## src/rtl/dmem_mmio.sv

```systemverilog
// dmem_mmio
// Data-side memory responder for the pipelined RISC-V core's Memory stage.
// It holds a word-addressed data RAM plus a small memory-mapped peripheral
// set: a GPIO output register, a free-running cycle counter, a compare timer
// with a sticky flag, and a byte transmit FIFO drained over valid/ready.
//
// Address map (word address = ALUResultM[31:2]):
//   0x0000_0000 .. RAM_WORDS*4-1 : data RAM
//   0x8000_0000 GPIO        read/write
//   0x8000_0004 CYCLE       read-only, writes ignored
//   0x8000_0008 TIMER_CMP   read/write
//   0x8000_000C STATUS      bit0 timer flag (W1C), bit1 full, bit2 empty,
//                           bits[5:3] count, bit6 overflow (W1C)
//   0x8000_0010 TX_DATA     write pushes WriteDataM[7:0], reads return 0
//   anything else           reads 0, writes ignored
//
// Ports:
//   clk         clock, rising edge
//   reset       synchronous active-high reset (RAM is not reset)
//   MemWriteM   store strobe from the M stage
//   ALUResultM  byte address, bits [1:0] ignored
//   WriteDataM  store data
//   ReadDataM   load data, combinational from the address
//   gpio_out    GPIO register value
//   timer_irq   timer flag
//   tx_data     FIFO head byte, 0 when empty
//   tx_valid    FIFO not empty
//   tx_ready    consumer accepts the head byte
module dmem_mmio #(
  parameter int RAM_WORDS  = 64,
  parameter int FIFO_DEPTH = 4
) (
  input  logic        clk,
  input  logic        reset,
  input  logic        MemWriteM,
  input  logic [31:0] ALUResultM,
  input  logic [31:0] WriteDataM,
  output logic [31:0] ReadDataM,
  output logic [31:0] gpio_out,
  output logic        timer_irq,
  output logic [7:0]  tx_data,
  output logic        tx_valid,
  input  logic        tx_ready
);

  localparam int RamAw = $clog2(RAM_WORDS);
  localparam int PtrW  = $clog2(FIFO_DEPTH);
  localparam logic [2:0] DepthCount = 3'(FIFO_DEPTH);

  localparam logic [29:0] WaGpio   = 30'h2000_0000;
  localparam logic [29:0] WaCycle  = 30'h2000_0001;
  localparam logic [29:0] WaCmp    = 30'h2000_0002;
  localparam logic [29:0] WaStatus = 30'h2000_0003;
  localparam logic [29:0] WaTxData = 30'h2000_0004;

  logic [29:0]      wordAddr;
  logic             isRam;
  logic [RamAw-1:0] ramIdx;
  logic             unusedAddrBits;

  logic [31:0] ram [RAM_WORDS];

  logic [31:0] cycleCount;
  logic [31:0] timerCmp;
  logic        timerFlag;
  logic        overflow;

  logic [7:0]      fifoMem [FIFO_DEPTH];
  logic [PtrW-1:0] rdPtr;
  logic [PtrW-1:0] wrPtr;
  logic [2:0]      count;
  logic            fifoFull;
  logic            fifoEmpty;
  logic            pushReq;
  logic            pushOk;
  logic            pop;

  logic        gpioWr;
  logic        cmpWr;
  logic        statusWr;
  logic        ramWr;
  logic [31:0] statusWord;

  // Address decode. RAM occupies the bottom of the map, so any set bit above
  // the RAM index pushes the access out of RAM (no aliasing into low words).
  assign wordAddr       = ALUResultM[31:2];
  assign isRam          = (ALUResultM[31:RamAw+2] == '0);
  assign ramIdx         = ALUResultM[RamAw+1:2];
  assign unusedAddrBits = ^ALUResultM[1:0];

  assign ramWr    = MemWriteM && isRam;
  assign gpioWr   = MemWriteM && (wordAddr == WaGpio);
  assign cmpWr    = MemWriteM && (wordAddr == WaCmp);
  assign statusWr = MemWriteM && (wordAddr == WaStatus);
  assign pushReq  = MemWriteM && (wordAddr == WaTxData);

  // FIFO handshake. A push into a full FIFO is still accepted when the head
  // leaves in the same cycle, because the slot it vacates is reused.
  assign fifoFull  = (count == DepthCount);
  assign fifoEmpty = (count == 3'd0);
  assign pop       = !fifoEmpty && tx_ready;
  assign pushOk    = pushReq && (!fifoFull || pop);

  assign tx_valid  = !fifoEmpty;
  assign tx_data   = fifoEmpty ? 8'h00 : fifoMem[rdPtr];
  assign timer_irq = timerFlag;

  assign statusWord = {25'd0, overflow, count, fifoEmpty, fifoFull, timerFlag};

  // Data RAM: no reset, contents survive a mid-run reset.
  always_ff @(posedge clk) begin
    if (ramWr) begin
      ram[ramIdx] <= WriteDataM;
    end
  end

  // Load path. Registers are read before the edge, so a same-cycle store or
  // counter tick is never visible until the following cycle.
  always_comb begin
    ReadDataM = 32'd0;
    if (isRam) begin
      ReadDataM = ram[ramIdx];
    end else begin
      case (wordAddr)
        WaGpio:   ReadDataM = gpio_out;
        WaCycle:  ReadDataM = cycleCount;
        WaCmp:    ReadDataM = timerCmp;
        WaStatus: ReadDataM = statusWord;
        default:  ReadDataM = 32'd0;
      endcase
    end
  end

  // Peripheral registers. For both sticky flags the set condition is tested
  // first so a set arriving with a W1C in the same cycle wins.
  always_ff @(posedge clk) begin
    if (reset) begin
      gpio_out   <= 32'd0;
      cycleCount <= 32'd0;
      timerCmp   <= 32'hFFFF_FFFF;
      timerFlag  <= 1'b0;
      overflow   <= 1'b0;
    end else begin
      cycleCount <= cycleCount + 32'd1;
      if (gpioWr) begin
        gpio_out <= WriteDataM;
      end
      if (cmpWr) begin
        timerCmp <= WriteDataM;
      end
      if (cycleCount == timerCmp) begin
        timerFlag <= 1'b1;
      end else if (statusWr && WriteDataM[0]) begin
        timerFlag <= 1'b0;
      end
      if (pushReq && !pushOk) begin
        overflow <= 1'b1;
      end else if (statusWr && WriteDataM[6]) begin
        overflow <= 1'b0;
      end
    end
  end

  // FIFO storage has no reset; emptiness is tracked by count alone.
  always_ff @(posedge clk) begin
    if (pushOk) begin
      fifoMem[wrPtr] <= WriteDataM[7:0];
    end
  end

  // FIFO pointers and occupancy. Depth is a power of two so the pointers
  // wrap naturally; a simultaneous push and pop leaves count unchanged.
  always_ff @(posedge clk) begin
    if (reset) begin
      rdPtr <= '0;
      wrPtr <= '0;
      count <= 3'd0;
    end else begin
      if (pushOk) begin
        wrPtr <= wrPtr + PtrW'(1);
      end
      if (pop) begin
        rdPtr <= rdPtr + PtrW'(1);
      end
      case ({pushOk, pop})
        2'b10:   count <= count + 3'd1;
        2'b01:   count <= count - 3'd1;
        default: count <= count;
      endcase
    end
  end

endmodule

```

## config.mk

```make
export PLATFORM = asap7
export DESIGN_NAME = dmem_mmio
export DESIGN_NICKNAME = d
export VERILOG_FILES = /design/src/rtl/dmem_mmio.sv
export SDC_FILE = /design/constraint.sdc
export NUM_CORES = 2
export LEC_CHECK = 0
export BUFFER_PORTS_ARGS = -buffer_cell BUFx2_ASAP7_75t_R
export CAP_MARGIN = 0
export CORE_MARGIN = 1.5
export CORE_UTILIZATION = 60
export CORNER = WC
export CTS_BUF_LIST = BUFx8_ASAP7_75t_R
export DETAILED_ROUTE_END_ITERATION = 7
export PLACE_DENSITY = 0.84
export SYNTH_ARGS = -nofsm -noshare
export SYNTH_HDL_FRONTEND = slang
export SYNTH_SLANG_ARGS = --single-unit
export TNS_END_PERCENT = 20
```

## constraint.sdc

```tcl
# times in ps, capacitances in fF
create_clock -name clk -period 690 [get_ports clk]
set_clock_uncertainty 10 [all_clocks]
set_input_delay 69 -clock clk [delete_from_list [all_inputs] [get_ports clk]]
set_output_delay 69 -clock clk [all_outputs]
set_load 1 [all_outputs]
```

## asap7_excerpts/config.mk

```make
# Some lines of asap7/config.mk
# A value set with ?= is a default, which the design's own settings replace.
export DONT_USE_CELLS          = *x1p*_ASAP7* *xp*_ASAP7*
export DONT_USE_CELLS          += SDF* ICG*
export IO_PLACER_H             ?= M4
export IO_PLACER_V             ?= M5
export PLACE_DENSITY ?= 0.60
export MIN_ROUTING_LAYER       ?= M2
export MIN_CLK_ROUTING_LAYER   ?= M4
export MAX_ROUTING_LAYER       ?= M7
```

## asap7_excerpts/tech.lef

```lef
# Some lines of asap7/lef/asap7_tech_1x_201209.lef
LAYER M2
  TYPE ROUTING ;
  DIRECTION HORIZONTAL ;
  WIDTH 0.018 ;
  PITCH 0.045 0.036 ;
END M2
LAYER M3
  TYPE ROUTING ;
  DIRECTION VERTICAL ;
  PITCH 0.036 ;
  WIDTH 0.018 ;
END M3
LAYER M4
  TYPE ROUTING ;
  DIRECTION HORIZONTAL ;
  PITCH 0.048 ;
  WIDTH 0.024 ;
END M4
LAYER M5
  TYPE ROUTING ;
  DIRECTION VERTICAL ;
  PITCH 0.048 ;
  WIDTH 0.024 ;
END M5
LAYER M6
  TYPE ROUTING ;
  DIRECTION HORIZONTAL ;
  PITCH 0.064 ;
  WIDTH 0.032 ;
END M6
LAYER M7
  TYPE ROUTING ;
  DIRECTION VERTICAL ;
  PITCH 0.064 ;
  WIDTH 0.032 ;
  TYPE ROUTING ;
  DIRECTION VERTICAL ;
END M7
# Some lines of asap7/lef/asap7sc7p5t_28_R_1x_220121a.lef
SITE asap7sc7p5t
  CLASS CORE ;
  SIZE 0.054 BY 0.270 ;
END asap7sc7p5t
```

## asap7_excerpts/setRC.tcl

```tcl
# Some lines of asap7/setRC.tcl
# kohm/um and fF/um, for estimates until the routed wires are extracted.
set_layer_rc -layer M2 -resistance 4.62311E-02 -capacitance 1.84542E-01
set_layer_rc -layer M3 -resistance 3.63251E-02 -capacitance 1.53955E-01
set_layer_rc -layer M4 -resistance 2.03083E-02 -capacitance 1.89434E-01
set_layer_rc -layer M5 -resistance 1.93005E-02 -capacitance 1.71593E-01
set_layer_rc -layer M6 -resistance 1.18619E-02 -capacitance 1.76146E-01
set_layer_rc -layer M7 -resistance 1.25311E-02 -capacitance 1.47030E-01
set_wire_rc -signal -resistance 3.23151E-02 -capacitance 1.73323E-01
set_wire_rc -clock -resistance 5.13971E-02 -capacitance 1.44549E-01
```

## asap7_excerpts/cells.lib

```liberty
/* Excerpt of the cell library that the flow read, with its values unchanged. Cells: for some kinds
   of gate, the type with the most instances after synthesis. It also covers part of the worst setup
   path after layout. Delay tables are given for some arcs of that path. Of an arc's conditions,
   only those that set its delay on the path are kept. The other tables are samples, cut to their
   first index points. Units and nominal conditions, the same in each file, are given once. Other
   cells, attributes and tables are omitted. */
/* asap7/lib/NLDM/asap7sc7p5t_AO_RVT_SS_nldm_211120.lib.gz */
library (asap7sc7p5t_AO_RVT_SS_nldm_211120) {
  delay_model : table_lookup;
  capacitive_load_unit (1,ff);
  leakage_power_unit : "1pW";
  time_unit : "1ps";
  voltage_unit : "1V";
  nom_temperature : 100;
  nom_voltage : 0.63;
  operating_conditions (PVT_0P63V_100C) {
    process : 1;
    temperature : 100;
    voltage : 0.63;
  }
  cell (AO21x1_ASAP7_75t_R) {
    area : 0.08748;
    leakage_power () {
      value : 1595.57;
    }
    pin (Y) {
      direction : output;
      function : "(A1 * A2) + (B)";
      max_capacitance : 46.08;
    }
    pin (A1) {
      direction : input;
      capacitance : 0.514506;
      rise_capacitance : 0.514506;
      fall_capacitance : 0.50706;
    }
    pin (A2) {
      direction : input;
      capacitance : 0.528252;
      rise_capacitance : 0.528014;
      fall_capacitance : 0.528252;
    }
    pin (B) {
      direction : input;
      capacitance : 0.529141;
      rise_capacitance : 0.525341;
      fall_capacitance : 0.529141;
    }
  }
}
/* asap7/lib/NLDM/asap7sc7p5t_INVBUF_RVT_SS_nldm_220122.lib.gz */
library (asap7sc7p5t_INVBUF_RVT_SS_nldm_211120) {
  lu_table_template (delay_template_7x7_x1) {
    variable_1 : input_net_transition;
    variable_2 : total_output_net_capacitance;
  }
  cell (BUFx2_ASAP7_75t_R) {
    area : 0.0729;
    leakage_power () {
      value : 1885.9;
    }
    pin (Y) {
      direction : output;
      function : "A";
      max_capacitance : 92.16;
    }
    pin (A) {
      direction : input;
      capacitance : 0.5065;
      rise_capacitance : 0.5065;
      fall_capacitance : 0.506375;
    }
  }
  cell (BUFx3_ASAP7_75t_R) {
    area : 0.08748;
    pin (Y) {
      direction : output;
      function : "A";
      max_capacitance : 92.16;
      timing () {
        related_pin : "A";
        timing_sense : positive_unate;
        timing_type : combinational;
        cell_fall (delay_template_7x7_x1) {
          index_1 ("5, 10, 20, 40, 80, 160, 320");
          index_2 ("1.44, 2.88, 5.76, 11.52, 23.04, 46.08, 92.16");
          values ( \
            "24.8193, 28.1881, 33.8516, 43.8214, 62.7618, 100.097, 174.548", \
            "26.432, 29.8185, 35.4588, 45.4512, 64.3912, 101.754, 176.216", \
            "30.0864, 33.4763, 39.1304, 49.1311, 68.0859, 105.434, 179.877", \
            "37.0392, 40.4033, 46.0787, 56.0753, 74.8951, 112.239, 186.67", \
            "47.6339, 51.3206, 57.2445, 67.4644, 86.3942, 123.388, 197.774", \
            "61.529, 65.5229, 72.0153, 82.5057, 101.724, 138.992, 212.794", \
            "79.2514, 83.8899, 91.0093, 102.165, 121.673, 158.937, 233.361" \
          );
        }
      }
    }
    pin (A) {
      direction : input;
      capacitance : 0.587707;
      rise_capacitance : 0.587656;
      fall_capacitance : 0.587707;
    }
  }
}
/* asap7/lib/NLDM/asap7sc7p5t_OA_RVT_SS_nldm_211120.lib.gz */
library (asap7sc7p5t_OA_RVT_SS_nldm_211120) {
  lu_table_template (delay_template_7x7_x1) {
    variable_1 : input_net_transition;
    variable_2 : total_output_net_capacitance;
  }
  power_lut_template (power_template_7x7_x1) {
    variable_1 : input_transition_time;
    variable_2 : total_output_net_capacitance;
  }
  cell (OA211x2_ASAP7_75t_R) {
    area : 0.11664;
    pin (Y) {
      direction : output;
      function : "(A1 * B * C) + (A2 * B * C)";
      max_capacitance : 92.16;
      timing () {
        related_pin : "C";
        timing_sense : positive_unate;
        timing_type : combinational;
        when : "(A1 * A2 * B)";
        cell_fall (delay_template_7x7_x1) {
          index_1 ("5, 10, 20, 40, 80, 160, 320");
          index_2 ("1.44, 2.88, 5.76, 11.52, 23.04, 46.08, 92.16");
          values ( \
            "55.3076, 61.622, 71.4805, 87.7391, 116.997, 173.55, 285.534", \
            "56.8892, 63.1709, 73.0247, 89.2667, 118.586, 175.052, 287.016", \
            "60.2558, 66.5479, 76.3532, 92.6877, 122.004, 178.452, 290.452", \
            "67.6786, 73.9354, 83.786, 100.105, 129.462, 185.945, 297.911", \
            "82.7357, 88.9136, 98.7675, 115.105, 144.441, 200.895, 312.886", \
            "109.168, 115.834, 126.065, 142.508, 171.878, 228.248, 340.224", \
            "146.833, 154.321, 165.662, 183.218, 213.314, 269.73, 381.673" \
          );
        }
      }
    }
    pin (A1) {
      direction : input;
      capacitance : 0.452518;
      rise_capacitance : 0.450054;
      fall_capacitance : 0.452518;
    }
    pin (A2) {
      direction : input;
      capacitance : 0.481403;
      rise_capacitance : 0.481403;
      fall_capacitance : 0.480953;
    }
    pin (B) {
      direction : input;
      capacitance : 0.364942;
      rise_capacitance : 0.364942;
      fall_capacitance : 0.359935;
    }
    pin (C) {
      direction : input;
      capacitance : 0.375156;
      rise_capacitance : 0.375156;
      fall_capacitance : 0.368269;
    }
  }
  cell (OA21x2_ASAP7_75t_R) {
    area : 0.10206;
    leakage_power () {
      value : 2495.68;
    }
    pin (Y) {
      direction : output;
      function : "(A1 * B) + (A2 * B)";
      max_capacitance : 92.16;
      internal_power () {
        related_pin : "B";
        when : "(!A1 * A2)";
        rise_power (power_template_7x7_x1) {
          index_1 ("5, 10");
          index_2 ("1.44, 2.88");
          values ( \
            "0.137654, 0.143701", \
            "0.135728, 0.141562" \
          );
        }
      }
    }
    pin (A1) {
      direction : input;
      capacitance : 0.513005;
      rise_capacitance : 0.508331;
      fall_capacitance : 0.513005;
    }
    pin (A2) {
      direction : input;
      capacitance : 0.542924;
      rise_capacitance : 0.542924;
      fall_capacitance : 0.542145;
    }
    pin (B) {
      direction : input;
      capacitance : 0.531608;
      rise_capacitance : 0.531608;
      fall_capacitance : 0.525547;
    }
  }
}
/* asap7/lib/NLDM/asap7sc7p5t_SEQ_RVT_SS_nldm_220123.lib */
library (asap7sc7p5t_SEQ_RVT_SS_nldm_220123) {
  lu_table_template (delay_template_7x7) {
    variable_1 : input_net_transition;
    variable_2 : total_output_net_capacitance;
  }
  power_lut_template (passive_power_template_7x1) {
    variable_1 : input_transition_time;
  }
  cell (DFFHQNx1_ASAP7_75t_R) {
    area : 0.2916;
    leakage_power () {
      value : 3148.24;
    }
    pin (QN) {
      direction : output;
      function : "IQN";
      max_capacitance : 46.08;
      timing () {
        related_pin : "CLK";
        timing_sense : non_unate;
        timing_type : rising_edge;
        cell_rise (delay_template_7x7) {
          index_1 ("5, 10, 20, 40, 80, 160, 320");
          index_2 ("0.72, 1.44, 2.88, 5.76, 11.52, 23.04, 46.08");
          values ( \
            "68.8935, 76.5347, 89.0468, 110.158, 148.157, 222.098, 369.315", \
            "70.7005, 78.3365, 90.8545, 111.962, 149.964, 223.905, 371.122", \
            "74.3807, 82.0118, 94.5251, 115.641, 153.635, 227.579, 374.803", \
            "81.1795, 88.81, 101.323, 122.435, 160.434, 234.392, 381.591", \
            "91.51, 99.1698, 111.686, 132.8, 170.79, 244.732, 391.961", \
            "106.218, 113.873, 126.389, 147.51, 185.513, 259.439, 406.666", \
            "126.752, 134.408, 146.944, 168.06, 206.058, 280.033, 427.459" \
          );
        }
      }
    }
    pin (CLK) {
      direction : input;
      capacitance : 0.446638;
      rise_capacitance : 0.446567;
      fall_capacitance : 0.446638;
      internal_power () {
        when : "(!D * !QN)";
        fall_power (passive_power_template_7x1) {
          index_1 ("5, 10");
          values ( \
            "0.451302, 0.449199" \
          );
        }
      }
    }
    pin (D) {
      direction : input;
      capacitance : 0.524726;
      rise_capacitance : 0.524726;
      fall_capacitance : 0.518657;
    }
    ff (IQN,IQNN) {
      clocked_on : "CLK";
      next_state : "!D";
    }
  }
}
/* asap7/lib/NLDM/asap7sc7p5t_SIMPLE_RVT_SS_nldm_211120.lib.gz */
library (asap7sc7p5t_SIMPLE_RVT_SS_nldm_211120) {
  cell (NAND2x1_ASAP7_75t_R) {
    area : 0.08748;
    leakage_power () {
      value : 1019.9;
    }
    pin (Y) {
      direction : output;
      function : "(!A) + (!B)";
      max_capacitance : 46.08;
    }
    pin (A) {
      direction : input;
      capacitance : 0.924899;
      rise_capacitance : 0.924899;
      fall_capacitance : 0.89242;
    }
    pin (B) {
      direction : input;
      capacitance : 0.924444;
      rise_capacitance : 0.924352;
      fall_capacitance : 0.924444;
    }
  }
}
```

# Cells and area after synthesis, for the excerpt's cell types

Cells by type:

| cell                          | count | area of all instances (µm²) |
|---|---|---|
| DFFHQNx1                      | 2187  | 637.729 |
| OA21x2                        | 2028  | 206.978 |
| NAND2x1                       | 2024  | 177.060 |
| BUFx2                         | 1154  | 84.127 |
| AO21x1                        | 850   | 74.358 |
| OA211x2                       | 564   | 65.785 |
| BUFx3                         | 21    | 1.837 |
| types not in the excerpt (37) | 2507  | 232.886 |
| total                         | 11335 | 1480.759 |

# Cell delays on the worst setup path of the routed design

With extracted wires. A load is pins plus wire; the timer also models wire resistance, so a delay can differ from the table's value at that load.

Path type: register -> output
Launch clock arrival: 189.2 ps

Arcs:

| cell     | pins      | edge in and out | input wire delay (ps) | slew at the input (ps) | fanout | load (fF) | cell delay (ps) | arrival at the output (ps) |
|---|---|---|---|---|---|---|---|---|
| DFFHQNx1 | CLK to QN | rise to rise    | 0.0                   | 22.6                   | 2      | 1.58      | 84.1            | 273.3 |
| NAND2x1  | B to Y    | rise to fall    | 0.1                   | 40.9                   | 1      | 0.41      | 15.5            | 289.0 |
| OA211x2  | C to Y    | fall to fall    | 0.0                   | 18.8                   | 1      | 0.75      | 56.8            | 345.9 |
| OR4x1    | B to Y    | fall to fall    | 0.1                   | 20.7                   | 1      | 0.70      | 56.2            | 402.1 |
| OA211x2  | C to Y    | fall to fall    | 0.1                   | 22.8                   | 1      | 1.33      | 60.8            | 462.9 |
| OR4x1    | D to Y    | fall to fall    | 0.2                   | 24.6                   | 1      | 4.89      | 87.7            | 550.8 |
| OR3x1    | A to Y    | fall to fall    | 2.1                   | 67.9                   | 1      | 3.16      | 71.3            | 624.2 |
| AO22x1   | A2 to Y   | fall to fall    | 1.4                   | 45.5                   | 1      | 0.89      | 48.0            | 673.6 |
| BUFx3    | A to Y    | fall to fall    | 0.1                   | 20.6                   | 1      | 1.72      | 30.9            | 704.6 |

Arrival: 704.9 ps
Required time: 611.0 ps
Slack: -93.9 ps

==> summary.md <==
| Metric | Value |
|---|---|
| Final Max Slew Viols | 0 |
| Layer with the highest usage | M2 |
| M4 Use GR | 7.608% |
| Final period util | 113.6% |
| Final ANT Viol Nets | 0 |
| Design internal power | 4.437 mW |
| DRT Pass-1 Iters | 8 |
| Slew of the pin with the lowest slew margin | 273.1 ps |
| P_leak | 22370 nW |
| Endpoint class of the critical path | output pin |
| Number of global-route vias before repair | 97160 |
| Setup Viol. Count Final | 32 |
| Dpl ws | -44.63 ps |
| Crit path launch type | flop |
| CTS tree | done |
| IO Pins | 142 |
| WL per Instance | about 3.4 um |
| Grt M2 use | 37.59% |
| Worst hold path class | primary input to flop |
| Cell Area, Synth | 1481 um^2 |
| Register area share after synthesis | around 43% |
| Max-cap violations | 0 |
| Failing checks | setup timing |
| NetSw | 1.327 mW |
| Slack of the critical path | -93.91 ps |
| Biggest area consumer among synthesized cells | DFFHQNx1 |
| Worst-path clk slew | ~23 ps |
| Global-route wire length before repair | 59650 um |
| Port-buffer cells | around 140 |
| Area of the core | 2452 um^2 |
| GR M3 Demand/Resource | between 30% and 40% |
| Share of layout cells above drive strength 1 | about two fifths |
| Synth Net Count | 11400 |
| Syn avg cell area | roughly 0.13 um^2 |
| Clk sink count | 2187 |
| XOR/XNOR Fraction of Synth Area | less than 1% |
| Via density | ~9 |
| Synth async-reset ratio | 0% |
| Area Overhead vs Synth | 6.716% |
| Routed WL | 41800 um |
| Crit path DAT | 705 ps |
| Unique masters post-synth | 44 |
| Prevailing post-synth register cell | DFFHQNx1 |
| FMAX | 1.276 GHz |
| Gate Count Post-Synth | 11340 |
| Cell Chain, Critical Path | NAND2x1 > OA211x2 > OR4x1 > OA211x2 > OR4x1 > OR3x1 > AO22x1 > BUFx3 |
| Die area | roughly 2800 um^2 |
| Top cell type's share of synthesized area | 43.07% |
| Yosys warns | 1 |
| FF+latch count, synth | 2187 |
| Compound-Gate Fraction of Synth Area | between 30 and 40% |
| Max-slew headroom | 14.67% |
| Sw frac | 22.93% |
| Slowest cell on crit path | OR4x1 |
| Starting density of the core | 60.39% |
| Req. time, crit path | around 610 ps |
| Clock Path Buffers | 4 |
| Outcome | finished, violations left |
| Seq pwr share | 51.2% |
| Comb pwr share | around 8.2% |
| Largest net degree at the start of global routing | a little under 60 |
| Initial DRC Count | 2722 |
| FF-to-FF path depth | 7 |
| Adder-Cell Fraction of Synth Area | 0% |
| H-tree depth | 5 |
| Std-Cell Rows | around 180 |
| Total Negative Setup Slacks | -1769 ps |
| Largest family of logic cells by synthesized area | compound AO/OA/AOI/OAI gates |
| Total CTS buffers | between 200 and 300 |
| # DRC | 0 |
| Clock power share | 40.6% |
| Worst path max stage delay | 88 ps |
| Crit-path max FO | 2 |
| Chip height | around 53 um |
| Hold Violations, Final | 0 |
| # diodes | 0 |
| CTS root buffer | BUFx8 |
| Synth top area cells | DFFHQNx1, OA21x2, NAND2x1, BUFx2, AO21x1 |
| All-Layer GR Usage | roughly 17% |
| Power Density | 3661 nW/um^2 |
| WS Path Type | flop to output pin |
| Final net count | 11610 |
| GPL Wtd Cong | roughly 0.64 |
| Min-Delay Path Depth | 4 |
| DIE WIDTH | 52.68 um |
| Final min period | 783.9 ps |
| Grt total ovfl | 0 |
| Worst IR Drop VDD | 2.406 mV |
| Hold slack | 12.90 ps |
| Post-DP HPWL | 27280 um |
| Via Count | 111200 |
| Unrepaired setup endpoints after global routing | true |
| Simple-gate share of the synthesized area | 17.51% |
| Worst-Skew Late Latency | 195 ps |
==> worst max-delay path, delay by kind of cell, from the launching register on <==
family | cells | cell delay, ps
simple gates | 4 | 231
flops | 1 | 84
compound gates | 3 | 166
buf+inv | 1 | 31
==> layer usage <==
layer,vias to the layer above,routed length (um)
M6,4,60
M1,38830,-
M3,11050,19460
M5,62,2113
M7,-,17
M4,1533,8407
M2,59680,11730
==> through the flow <==
step	power (mW)	util (%)	cell area, um^2	instances
after global routing	5.867	64.45	1580	12160
after floorplan	3.381	-	1481	11340
after detailed placement	3.509	61.41	1506	11580
after global placement	3.507	61.41	1506	11580
after CTS	5.747	64.41	1579	12160
final	5.786	64.45	1580	12160
==> cell usage after synthesis, drive strengths merged (8+ instances only) <==
cell type	count
DFFHQN	2187
OA21	2028
NAND2	2025
BUF	1193
AO21	850
INV	830
OA211	564
OR3	246
AND2	234
NOR2	170
OAI22	151
AO221	139
OR2	88
OAI21	85
AND3	82
OR4	82
OA222	72
OA22	69
AO222	40
XOR2	34
AO32	31
AOI21	27
OA221	21
AOI221	17
AOI211	16
OA31	10
OR5	9
AO22	8
==> cell type report <==
type	count	area, um^2
Clock buffer	332	58.09
Clock inverter	115	5.424
Fill cell	11140	871.8
Inverter	830	36.51
Multi-Input combinational cell	7125	718.4
Sequential cell	2187	637.7
Tap cell	458	13.36
Timing Repair Buffer	1117	110.7
==> placed cells by master, fill, tap and decap left out, types with 4 or more instances in the layout <==
cell type	count
INVx3	6
AO33x2	6
AOI211x1	16
BUFx2	546
OA22x2	69
AOI221x1	17
BUFx5	52
OA221x2	21
AO32x1	30
DFFHQNx1	2186
AO222x2	40
AOI22x1	5
XOR2x2	34
OR2x4	4
OR3x1	244
OA222x2	72
NOR2x1	170
OR5x1	7
OA31x2	10
BUFx3	187
INVx2	14
BUFx6f	329
AO21x1	843
OR2x2	83
OR4x1	80
XNOR2x2	6
INVx4	5
OA211x2	564
AND2x2	234
AO221x1	139
OA21x2	2028
OAI21x1	85
AOI21x1	27
INVx1	920
AND3x1	81
NAND2x1	2024
OAI22x1	151
BUFx8	335
AO21x2	7
AO22x1	7
==> repair_timing <==
item                       in CTS  in global routing
setup endpoints to repair      32                 32
hold endpoints to repair     1023                  0
setup buffers                   9                  8
cloned                          0                  0
pin swaps                      16                 36
hold buffers                  123                  0
==> worst paths after layout <==
path | start | end | slack (ps)
max | ram[27][15] | ReadDataM[15] | -94
min | WriteDataM[3] | ram[61][3] | 13
max reg2reg | cycleCount[3] | cycleCount[31] | 57
min reg2reg | ram[52][5] | ram[52][5] | 70
==> power groups by stage <==
stage                     logic, mW  clock network (mW)  registers (mW)
after floorplan               0.320                   0            3.06
after global placement        0.444                   0            3.06
after detailed placement      0.447                   0            3.06
after CTS                     0.462                2.32            2.97
after global routing          0.480                2.42            2.96
final                         0.474                2.35            2.96
==> cells by family (layout without fill, tap and decap cells) <==
kind of cell | count (synthesis) | after routing
buffers and inverters | 2023 | 2394
and+or+nand+nor | 2942 | 2942
xor gates and xnor gates | 40 | 40
AOI/OAI and AO/OA | 4143 | 4143
DFF | 2187 | 2187
==> state kept, by name, summed over array words and instances (netlist names), named ones only <==
name / count
wrPtr: 2
cycleCount: 32
rdPtr: 2
ram: 2048
count: 3
fifoMem: 32
timer_irq: 1
timerCmp: 32
gpio_out: 32
overflow: 1
No activity file was read; power rests on OpenSTA's default activity.
